--- config.mk ---
export PLATFORM = ihp-sg13g2
export DESIGN_NAME = xorshift_inverter
export DESIGN_NICKNAME = d
export VERILOG_FILES = /design/src/rtl/xorshift_inverter.sv
export SDC_FILE = /design/constraint.sdc
export NUM_CORES = 1
export LEC_CHECK = 0
export BUFFER_PORTS_ARGS = -buffer_cell sg13g2_buf_2
export CAP_MARGIN = 20
export CORE_AREA = 18 18 138 141
export CTS_CLUSTER_SIZE = 6
export DETAILED_ROUTE_END_ITERATION = 10
export DIE_AREA = 0 0 156 159
export PLACE_DENSITY = 0.67
export SYNTH_ARGS = -nofsm -noshare
export SYNTH_HDL_FRONTEND = slang
export SYNTH_SLANG_ARGS = --single-unit
--- constraint.sdc ---
create_clock -name clk -period 0.95 [get_ports clk]
set_input_delay 0.095 -clock clk [delete_from_list [all_inputs] [get_ports clk]]
set_output_delay 0.095 -clock clk [all_outputs]
set_load 0.03 [all_outputs]
--- src/rtl/xorshift_inverter.sv ---
// Recovers the seed of a 32-bit 7/9/13 xorshift step by undoing each stage with doubling steps.
// Optional self-check of the recovered seed is enabled with `define XORSHIFT_INV_CHECK_EN.
module xorshift_inverter (
  input  logic        clk,
  input  logic        rst,
  input  logic [31:0] gen_in,
  input  logic        in_valid,
  output logic        in_ready,
  output logic [31:0] seed_out,
  output logic        out_valid,
  input  logic        out_ready,
  output logic        check_ok
);

  typedef enum logic [2:0] {IDLE, UNDO13, UNDO9, UNDO7, DONE} state_t;

  state_t      state, state_nxt;
  logic [31:0] t, t_nxt;
  logic [1:0]  step, step_nxt;

  always_ff @(posedge clk or posedge rst) begin
    if (rst) begin
      state <= IDLE;
      t     <= '0;
      step  <= '0;
    end else begin
      state <= state_nxt;
      t     <= t_nxt;
      step  <= step_nxt;
    end
  end

  // Inverse of (1 + S^k) is (1 + S^k)(1 + S^2k)(1 + S^4k)... truncated once the shift reaches 32.
  always_comb begin
    state_nxt = state;
    t_nxt     = t;
    step_nxt  = step;
    in_ready  = 1'b0;
    out_valid = 1'b0;
    case (state)
      IDLE: begin
        in_ready = 1'b1;
        if (in_valid) begin
          t_nxt     = gen_in;
          state_nxt = UNDO13;
          step_nxt  = 2'd0;
        end
      end
      UNDO13: begin
        if (step == 2'd0) begin
          t_nxt    = t ^ (t >> 13);
          step_nxt = 2'd1;
        end else begin
          t_nxt     = t ^ (t >> 26);
          state_nxt = UNDO9;
          step_nxt  = 2'd0;
        end
      end
      UNDO9: begin
        if (step == 2'd0) begin
          t_nxt    = t ^ (t << 9);
          step_nxt = 2'd1;
        end else begin
          t_nxt     = t ^ (t << 18);
          state_nxt = UNDO7;
          step_nxt  = 2'd0;
        end
      end
      UNDO7: begin
        case (step)
          2'd0: begin
            t_nxt    = t ^ (t >> 7);
            step_nxt = 2'd1;
          end
          2'd1: begin
            t_nxt    = t ^ (t >> 14);
            step_nxt = 2'd2;
          end
          default: begin
            t_nxt     = t ^ (t >> 28);
            state_nxt = DONE;
            step_nxt  = 2'd0;
          end
        endcase
      end
      DONE: begin
        out_valid = 1'b1;
        if (out_ready) state_nxt = IDLE;
      end
      default: state_nxt = IDLE;
    endcase
    if (rst) in_ready = 1'b0;
  end

  assign seed_out = t;

`ifdef XORSHIFT_INV_CHECK_EN
  logic [31:0] captured;
  logic        check_reg;

  function automatic logic [31:0] fwd(input logic [31:0] x);
    logic [31:0] b, c;
    b = x ^ (x >> 7);
    c = b ^ (b << 9);
    return c ^ (c >> 13);
  endfunction

  // The check result is registered on the final UNDO7 step so it is stable throughout DONE.
  always_ff @(posedge clk or posedge rst) begin
    if (rst) begin
      captured  <= '0;
      check_reg <= 1'b0;
    end else begin
      if (state == IDLE && in_valid) captured <= gen_in;
      if (state == UNDO7 && step == 2'd2) check_reg <= (fwd(t_nxt) == captured);
    end
  end

  assign check_ok = out_valid & check_reg;
`else
  assign check_ok = out_valid;
`endif

endmodule

==> flow_metrics.tcl, run 1 <==
set metrics [dict create \
    status "finished with violations" \
    violations "negative setup slack" \
    syn_area_per_cell_um2 14.2 \
    root_buffer "buf_4" \
    cp.depth 7 \
    rsz0062_at_grt "yes" \
    die_h_um 159 \
    grt_pass1_wl_mm 27.7 \
    synth.top_cells.by_area "dfrbpq_1, mux2_1, o21ai_1" \
    place_hpwl_mm 14.3 \
    slowest_delay_ns 0.22 \
    syn_nets 483 \
    synth_top_area_share_pct 28.6 \
    power_leakage_nw 446 \
    grtUsageTotal_pct 9.87 \
    drcViolationCount 0 \
    nWellTaps 0 \
    finalWeightedCongestion 0.515 \
    cp.arrival_ns 1.24 \
    clk_pin_slew_ns 0.05 \
    skew_ns 0.00896 \
    wirelength_mm 18.4 \
    clock_latency_ns 0.24 \
    wirelength_metal2_mm 9.22 \
    slew_headroom_pct 91.0 \
    path_class "reg2reg" \
    yosysUniqueCellTypes 34 \
    io_buffers 70 \
    holdPathStages 3 \
    routedWlPerCell_um 30.1 \
    pin_count 71 \
    multiInputGateArea_um2 3870 \
    required_ns 1.07 \
    antenna_cells 0 \
    cp_slowest_cell "dfrbpq_2" \
    grt_overflow_total 0 \
    final_cells 613 \
    ff2ff_path_depth 7 \
    worstHoldPathType "in2reg" \
    setup_violations 37 \
    layout-drive-gt1-share_pct 35.4 \
    grt_pass1_vias 3895 \
    via_count 4023 \
    syn_area_um2 6340 \
    wl_metal4_mm 1.79 \
    synth_area_leader_cell "dfrbpq_1" \
    crit_buf_inv 2 \
    worst_setup_path_end_kind "flop" \
    htree_levels 3 \
    period_share_pct 118 \
    vias_per_cell 6.56 \
    ant_nets 0 \
    die_w_um 156 \
    wl_metal3_mm 7.43 \
    clock_sinks 37 \
    ys_warn_count 1 \
    antenna_found_initial 0 \
    fin_setup_tns_ns -3.90 \
    num_rows 32 \
    crit_path_start_kind "flop" \
    synth_cells 447 \
    cts-buffers-inserted 9 \
    ys_seq_area_share_pct 28.6 \
    post-place-cells 576 \
    area_growth_pct 31.6 \
    yosysMostFrequentCell "o21ai_1" \
    layout.nets 644 \
    seqCellArea_um2 1830 \
    crit_fanout 8 \
    grt_max_degree 9 \
    initial_utilization_pct 43.9 \
    maxSlewViolCount 0 \
    final_util_pct 57.7 \
    powerDensity_nw_per_um2 1710 \
    synth_ff_type "dfrbpq_1" \
    cp_cell_sequence "buf_8 > nor2_2 > or2_2 > buf_4 > a22oi_1 > o21ai_1 > mux2_1" \
    firstDrtPassIters 4 \
    ir_worst_vdd_uv 43400 \
    maxCapViolCount 0 \
    hold_violations 0 \
    clk_path_buf_depth 2 \
    fin_ws_ns -0.170 \
    synth_seq_cells 37 \
    worst-slew-pin-transition_ns 0.225 \
    post-route-min-period_ns 1.12 \
    drt_iter0_markers 411 \
    cts_tree "done" \
    critical-path-top-delay-family "simple AND/OR/NAND/NOR gates" \
    fillers 797 \
    ys_top_cells_by_count "o21ai_1, mux2_1, dfrbpq_1, buf_1, nor2_1" \
    core_um2 14500 \
    drv_fanout 0 \
    die_area_um2 24800 \
    max_freq_mhz 893 \
]
## placed cells by master (no fill, tap or decap), types with 4 or more instances in the layout
cell type / count
a21oi_1: 12
a21oi_2: 7
a221oi_1: 17
a22oi_1: 28
and2_1: 6
buf_1: 70
buf_2: 102
buf_4: 24
buf_8: 29
dfrbpq_1: 27
dfrbpq_2: 10
inv_1: 18
mux2_1: 34
mux2_2: 4
nand2_1: 8
nand2_2: 6
nand2b_1: 11
nand3_1: 8
nand3b_1: 8
nor2_1: 17
nor2_2: 18
nor3_1: 5
nor3_2: 4
nor4_1: 5
o21ai_1: 74
xnor2_1: 6
xor2_1: 26
## logic make-up after synthesis
| logic type | synth area share [%] |
|---|---|
| compound gates | 22.9 |
| xor+xnor | 7.32 |
| mux | 10.9 |
| buf+inv | 13.3 |
| simple gates | 17.0 |
| flops | 28.6 |
## layer usage
layer   track usage [%]  up-vias  share of wire [%]
Metal1                -     1931                  -
Metal2             25.3     1828                 50
Metal5                0        -                  0
Metal4            0.881        0                9.7
Metal3             14.5      264                 40
## power by group
| group | internal [W] | switching [W] | total [W] |
|---|---|---|---|
| clock | 0.000404 | 0.000417 | 0.000821 |
| combinational | 0.00485 | 0.00478 | 0.00962 |
| sequential | 0.00309 | 0.000738 | 0.00382 |
| total | 0.00834 | 0.00593 | 0.0143 |
## stage by stage
step                setup WS, ns  hold WS, ns  instance area [um2]  power, W
floorplan                -0.0764        0.176                 6450   0.00966
global placement          -0.142        0.241                 7520    0.0119
detailed placement        -0.181        0.248                 7520    0.0121
CTS                       -0.140       0.0823                 8080    0.0136
global route              -0.222       0.0736                 8340    0.0151
finish                    -0.170       0.0895                 8340    0.0143
## state kept, by name, indices dropped and copies added (netlist names)
register	cells
seed_out	32
state	3
step	2
## worst paths after layout
path | start | to | slack (ns)
worst max register to register | state[0] | seed_out[13] | -0.17
worst min register to register | seed_out[6] | seed_out[6] | 0.39
max in group asynchronous | rst | seed_out[14] | 0.52
min in group asynchronous | rst | state[2] | 0.21
worst min-delay path | gen_in[29] | seed_out[29] | 0.09
worst max-delay path | state[0] | seed_out[13] | -0.17
## tightest hold or removal path: stages
cell and delay, ns:
buf_2 0.06, a22oi_1 0.07, o21ai_1 0.07
## layout make-up
class	instances	share of cell area, %
Clock buffer	13	1.91
Clock inverter	3	0.196
Inverter	17	1.24
Multi-Input combinational cell	329	46.3
Sequential cell	37	21.9
Timing Repair Buffer	214	28.4
## timing repair
action / 4_1_cts / 5_1_grt
gates cloned: 0 / 0
pin swaps: 24 / 28
hold endpoints to repair: 1 / 0
setup buffers: 15 / 13
resized for setup: 48 / 49
setup endpoints to repair: 36 / 47
hold buffers: 1 / 0
Power figures use the tool's default switching activity.
==> inputs of run 2 (changes only) <==
- ABC_AREA: unset -> 1
- CORE_AREA: 18 18 138 141 -> 18 18 143 146
- DIE_AREA: 0 0 156 159 -> 0 0 161 164
- PLACE_DENSITY: 0.67 -> 0.66
- TNS_END_PERCENT: unset -> 100
==> run 2 against run 1 <==
The run still ends with negative setup slack unresolved; synthesized area grew 8.9%; clock-buffer cell count is 4 lower; critical path depth grew 4; flip-flop and latch count stayed put; fmax fell by 2.6%; die area up 6.5%; non-clock buffer count rose by 40; first-iteration DRC count up 27%; largest cell class unchanged.
==> flow_metrics.tcl, run 2 <==
set metrics [dict create \
    cp.arrival_ns 1.27 \
    rr_startpoint "step[0]" \
    layout.nets 903 \
    fin_area_um2 9930 \
    root_buffer "buf_4" \
    die_area_um2 26400 \
    ff2ff_path_depth 11 \
    wirelength_mm 22.6 \
    finalWeightedCongestion 0.530 \
    grt_overflow_total 0 \
    antenna_cells 0 \
    rsz0062_at_grt "yes" \
    grtUsageTotal_pct 11.3 \
    synth_ff_type "dfrbpq_1" \
    skew_ns 0.0166 \
    ys_seq_area_share_pct 26.2 \
    synth_area_leader_cell "dfrbpq_1" \
    die_w_um 161 \
    r2r_end "seed_out[10]" \
    io_buffers 70 \
    cts-buffers-inserted 9 \
    maxCapViolCount 0 \
    die_h_um 164 \
    syn_area_per_cell_um2 10.6 \
    place_hpwl_mm 17.0 \
    required_ns 1.07 \
    worstHoldPathType "in2reg" \
    synth.top_cells.by_area "dfrbpq_1, nand2_1, nand3_1" \
    grt_pass1_vias 4816 \
    synth_cells 649 \
    grt-busiest-layer "Metal2" \
    largest_reg_flops 32 \
    grt_use_metal4_pct 0.723 \
    worst-slew-pin-transition_ns 0.255 \
    firstDrtPassIters 5 \
    layout_commonest_cell "nand2_1" \
    clock_sinks 37 \
    setup_violations 39 \
    yosysMostFrequentCell "nand2_1" \
    initial_utilization_pct 44.5 \
    grt_max_degree 9 \
    clock_latency_ns 0.24 \
    antenna_found_initial 0 \
    cts_tree "done" \
    crit_path_start_kind "flop" \
    synth_top_area_share_pct 26.2 \
    layout-drive-gt1-share_pct 32.1 \
    grt_pass1_wl_mm 33.2 \
    min_from "gen_in[31]" \
    nWellTaps 0 \
    status "finished with violations" \
    syn_area_um2 6910 \
    drt_iter0_markers 524 \
    gr-usage-metal2_pct 28.8 \
    post-place-cells 827 \
    via_count 5221 \
    num_rows 33 \
    clk_path_buf_depth 2 \
    drcViolationCount 0 \
    violations "negative setup slack" \
    hold_violations 0 \
    clk_pin_slew_ns 0.05 \
    pin_count 71 \
    r2r_slack_ns -0.20 \
    htree_levels 3 \
    routedWlPerCell_um 26.0 \
    place_area_um2 8670 \
    mostFrequentLayoutCells "nand2_1, buf_2, nand3_1, buf_1, inv_1" \
    ys_top_cells_by_count "nand2_1, nand3_1, nor2_1, inv_1, dfrbpq_1" \
    ant_nets 0 \
    period_share_pct 121 \
    area_growth_pct 43.8 \
    worst_setup_path_end_kind "flop" \
    holdPathEnd "seed_out[31]" \
    fillers 850 \
    cts_hold_buffers 0 \
    drv_fanout 0 \
    vias_per_cell 6.01 \
    core_um2 15500 \
    holdPathStages 3 \
    final_cells 868 \
    syn_nets 685 \
    path_class "reg2reg" \
    yosysUniqueCellTypes 25 \
    fin_ws_ns -0.200 \
    synth_seq_cells 37 \
    crit_fanout 8 \
    ys_warn_count 1 \
    maxSlewViolCount 0 \
    slew_headroom_pct 89.8 \
    grt_use_metal3_pct 17.2 \
    max_freq_mhz 870 \
    post-route-min-period_ns 1.15 \
]
==> run 2: cell count changes in the layout (fill, tap and decap cells not counted), moves of 17 or more <==
cell and change:
inv_1 +34, buf_1 +27, mux2_1 -34, nand2_2 +39
a221oi_1 -17, nand3_1 +94, nor2_1 +33, a22oi_1 -20
nand2_1 +166, o21ai_1 -54
==> run 2: stage by stage <==
stage | setup slack, ns | hold WS [ns] | utilization, % | setup TNS [ns]
global placement | -0.188 | 0.311 | 55.9 | -4.44
floorplan | -0.0557 | 0.238 | - | -0.684
global route | -0.252 | 0.0267 | 64.0 | -7.57
CTS | -0.166 | 0.0395 | 61.5 | -4.28
detailed placement | -0.208 | 0.312 | 55.9 | -5.39
finish | -0.200 | 0.0598 | 64.0 | -5.06
==> run 2: cell families after synthesis <==
family	Yosys count	share of synthesized area, %
xor gates and xnor gates	23	4.83
buffers and inverters	108	12.2
DFF	37	26.2
and+or+nand+nor	421	48.5
AOI/OAI and AO/OA	60	8.17
==> run 2: what timing repair did <==
item                       4_1_cts  5_1_grt
setup endpoints to repair       40       44
gates resized for setup         99       63
setup buffers                   32       14
pin swaps                       50       44
==> run 2: area by class of cell <==
type	instances	area, um2	area share [%]
Multi-Input combinational cell	504	4560	45.9
Sequential cell	37	1830	18.4
Timing Repair Buffer	254	2990	30.1
Inverter	61	405	4.07
Clock inverter	3	16.3	0.164
Clock buffer	9	131	1.32
==> run 2: metal layers <==
metal	vias up	wire (um)
Metal1	2522	-
Metal2	2362	11100
Metal3	317	9530
Metal4	20	1850
Metal5	-	125
==> run 2: how the worst max path moves through the flow <==
stage	startpoint	to	slack (ns)
3_3_place_gp	state[1]	seed_out[22]	-0.19
4_1_cts	step[1]	seed_out[10]	-0.17
6_report	step[0]	seed_out[10]	-0.20
2_1_floorplan	step[1]	seed_out[10]	-0.06
3_5_place_dp	state[1]	seed_out[22]	-0.21
5_1_grt	state[0]	seed_out[10]	-0.25
==> run 2: critical path, cell delays in order (launching register included) <==
cell,delay (ns)
dfrbpq_2,0.21
nor2_2,0.10
buf_8,0.13
inv_8,0.04
nand2_2,0.04
nand2_2,0.06
nor2_2,0.13
buf_8,0.13
buf_8,0.08
nand2_2,0.05
nor2_2,0.05
nor2_1,0.03
Power of run 2 is left out: the tool's default activity adds up to more than one toggle a clock period on the data nets, which glitch-free logic cannot reach.
==> inputs of run 3 (changes only) <==
- CTS_CLUSTER_DIAMETER: unset -> 80
- PLACE_DENSITY: 0.66 -> 0.64
- clock period: 0.95 -> 1.4 ns (I/O delays scaled with it)
==> run 3 against run 2 <==
The flow now finishes without violations; non-clock buffer count shrank 113; largest cell class unchanged; highest routed layer unchanged; worst setup slack improved by 0.25 ns; fmax fell by 15%; core utilization down 14 points; cell count fell by 13%; routed wire length fell by 13%.
==> flow_metrics.tcl, run 3 (same netlist as run 2, synthesis figures left out) <==
set metrics [dict create \
    finalWeightedCongestion 0.508 \
    cp_slowest_cell "dfrbpq_1" \
    skew_ns 0.0110 \
    worstHoldPathType "in2reg" \
    cts_tree "done" \
    io_buffers 70 \
    place_hpwl_mm 16.0 \
    mostFrequentLayoutCells "nand2_1, nand3_1, buf_2, nor2_1, inv_1" \
    post-route-min-period_ns 1.35 \
    maxCapViolCount 0 \
    routedWlPerCell_um 26.1 \
    num_rows 33 \
    hold_violations 0 \
    clock_latency_ns 0.24 \
    grt_max_degree 9 \
    die_w_um 161 \
    root_buffer "buf_4" \
    pin_count 71 \
    grtUsageTotal_pct 10.3 \
    final_util_pct 50.3 \
    antenna_found_initial 0 \
    clk_pin_slew_ns 0.05 \
    crit_path_start_kind "flop" \
    die_h_um 164 \
    cp_common_cell "nand2_1" \
    grt_pass1_vias 4467 \
    period_share_pct 96.5 \
    fillers 1046 \
    maxSlewViolCount 0 \
    rsz0062_at_grt "yes" \
    crit_fanout 8 \
    required_ns 1.52 \
    worst_setup_path_end_kind "flop" \
    wirelength_mm 19.7 \
    clk_path_buf_depth 2 \
    layout.nets 790 \
    cts_hold_buffers 0 \
    initial_utilization_pct 44.5 \
    die_area_um2 26400 \
    core_um2 15500 \
    status "finished clean" \
    antenna_cells 0 \
    layout-drive-gt1-share_pct 15.9 \
    htree_levels 3 \
    ant_nets 0 \
    vias_per_cell 5.97 \
    via_count 4505 \
    fin_setup_tns_ns 0 \
    clock_sinks 37 \
    slowest_delay_ns 0.25 \
    nWellTaps 0 \
    setup_violations 0 \
    layout_commonest_cell "nand2_1" \
    drcViolationCount 0 \
    worst-slew-pin-transition_ns 0.306 \
    slew_headroom_pct 87.8 \
    holdPathStages 3 \
    grt_pass1_wl_mm 30.1 \
    path_class "reg2reg" \
    firstDrtPassIters 4 \
    drv_fanout 0 \
    drt_iter0_markers 445 \
    max_freq_mhz 740 \
    cts-buffers-inserted 9 \
    grt_overflow_total 0 \
    largest_reg_flops 32 \
    cp.arrival_ns 1.47 \
    cp_cell_sequence "nor2_2 > buf_8 > buf_1 > nand2_1 > o21ai_1 > xnor2_1 > nand2_1 > a21oi_1" \
    area_growth_pct 13.0 \
    hold_ws_ns 0.115 \
    ff2ff_path_depth 8 \
]
[run 3: critical path: cells and delay by family, from the launching register on]
kind / cells / cell delay [ns]
AND/OR/NAND/NOR: 3 / 0.38
buffers and inverters: 2 / 0.27
flip-flops: 1 / 0.25
AO/OA/AOI/OAI: 2 / 0.17
XOR/XNOR: 1 / 0.16
[run 3: area by class of cell]
class                           count  area, um2  share of cell area [%]
Multi-Input combinational cell    504       4250                    54.5
Clock inverter                      3       16.3                   0.209
Inverter                           61        347                    4.44
Timing Repair Buffer              141       1240                    15.9
Sequential cell                    37       1810                    23.2
Clock buffer                        9        131                    1.67
[run 3: worst paths after layout]
check / startpoint / end / slack (ns)
max in group asynchronous: rst / seed_out[12] / 0.78
hold reg to reg: seed_out[9] / seed_out[9] / 0.36
setup reg to reg: step[0] / seed_out[23] / 0.05
min in group asynchronous: rst / seed_out[2] / 0.25
setup / recovery: step[0] / seed_out[23] / 0.05
hold / removal: gen_in[26] / seed_out[26] / 0.11
[run 3: repair_timing]
item / 4_1_cts / 5_1_grt
endpoints found under the hold margin: 0 / 0
gates resized for setup: 0 / 8
setup endpoints to repair: 0 / 19
setup buffers: 0 / 4
[run 3: per-layer routing]
| metal | wire length [um] | track usage, % | vias to the layer above |
|---|---|---|---|
| Metal2 | 9250 | 26.0 | 2059 |
| Metal3 | 8790 | 16.2 | 165 |
| Metal5 | 71 | 0 | - |
| Metal4 | 1600 | 0.265 | 2 |
| Metal1 | - | - | 2279 |
[run 3: metrics by stage]
step	cell area (um2)	std cells	setup WS, ns
2_1_floorplan	6910	649	0.238
6_report	7800	755	0.0487
5_1_grt	7800	755	-0.0325
3_3_place_gp	7590	740	0.0595
3_5_place_dp	7590	740	0.0363
4_1_cts	7730	752	0.000892
Power of run 3 is left out for the same reason.
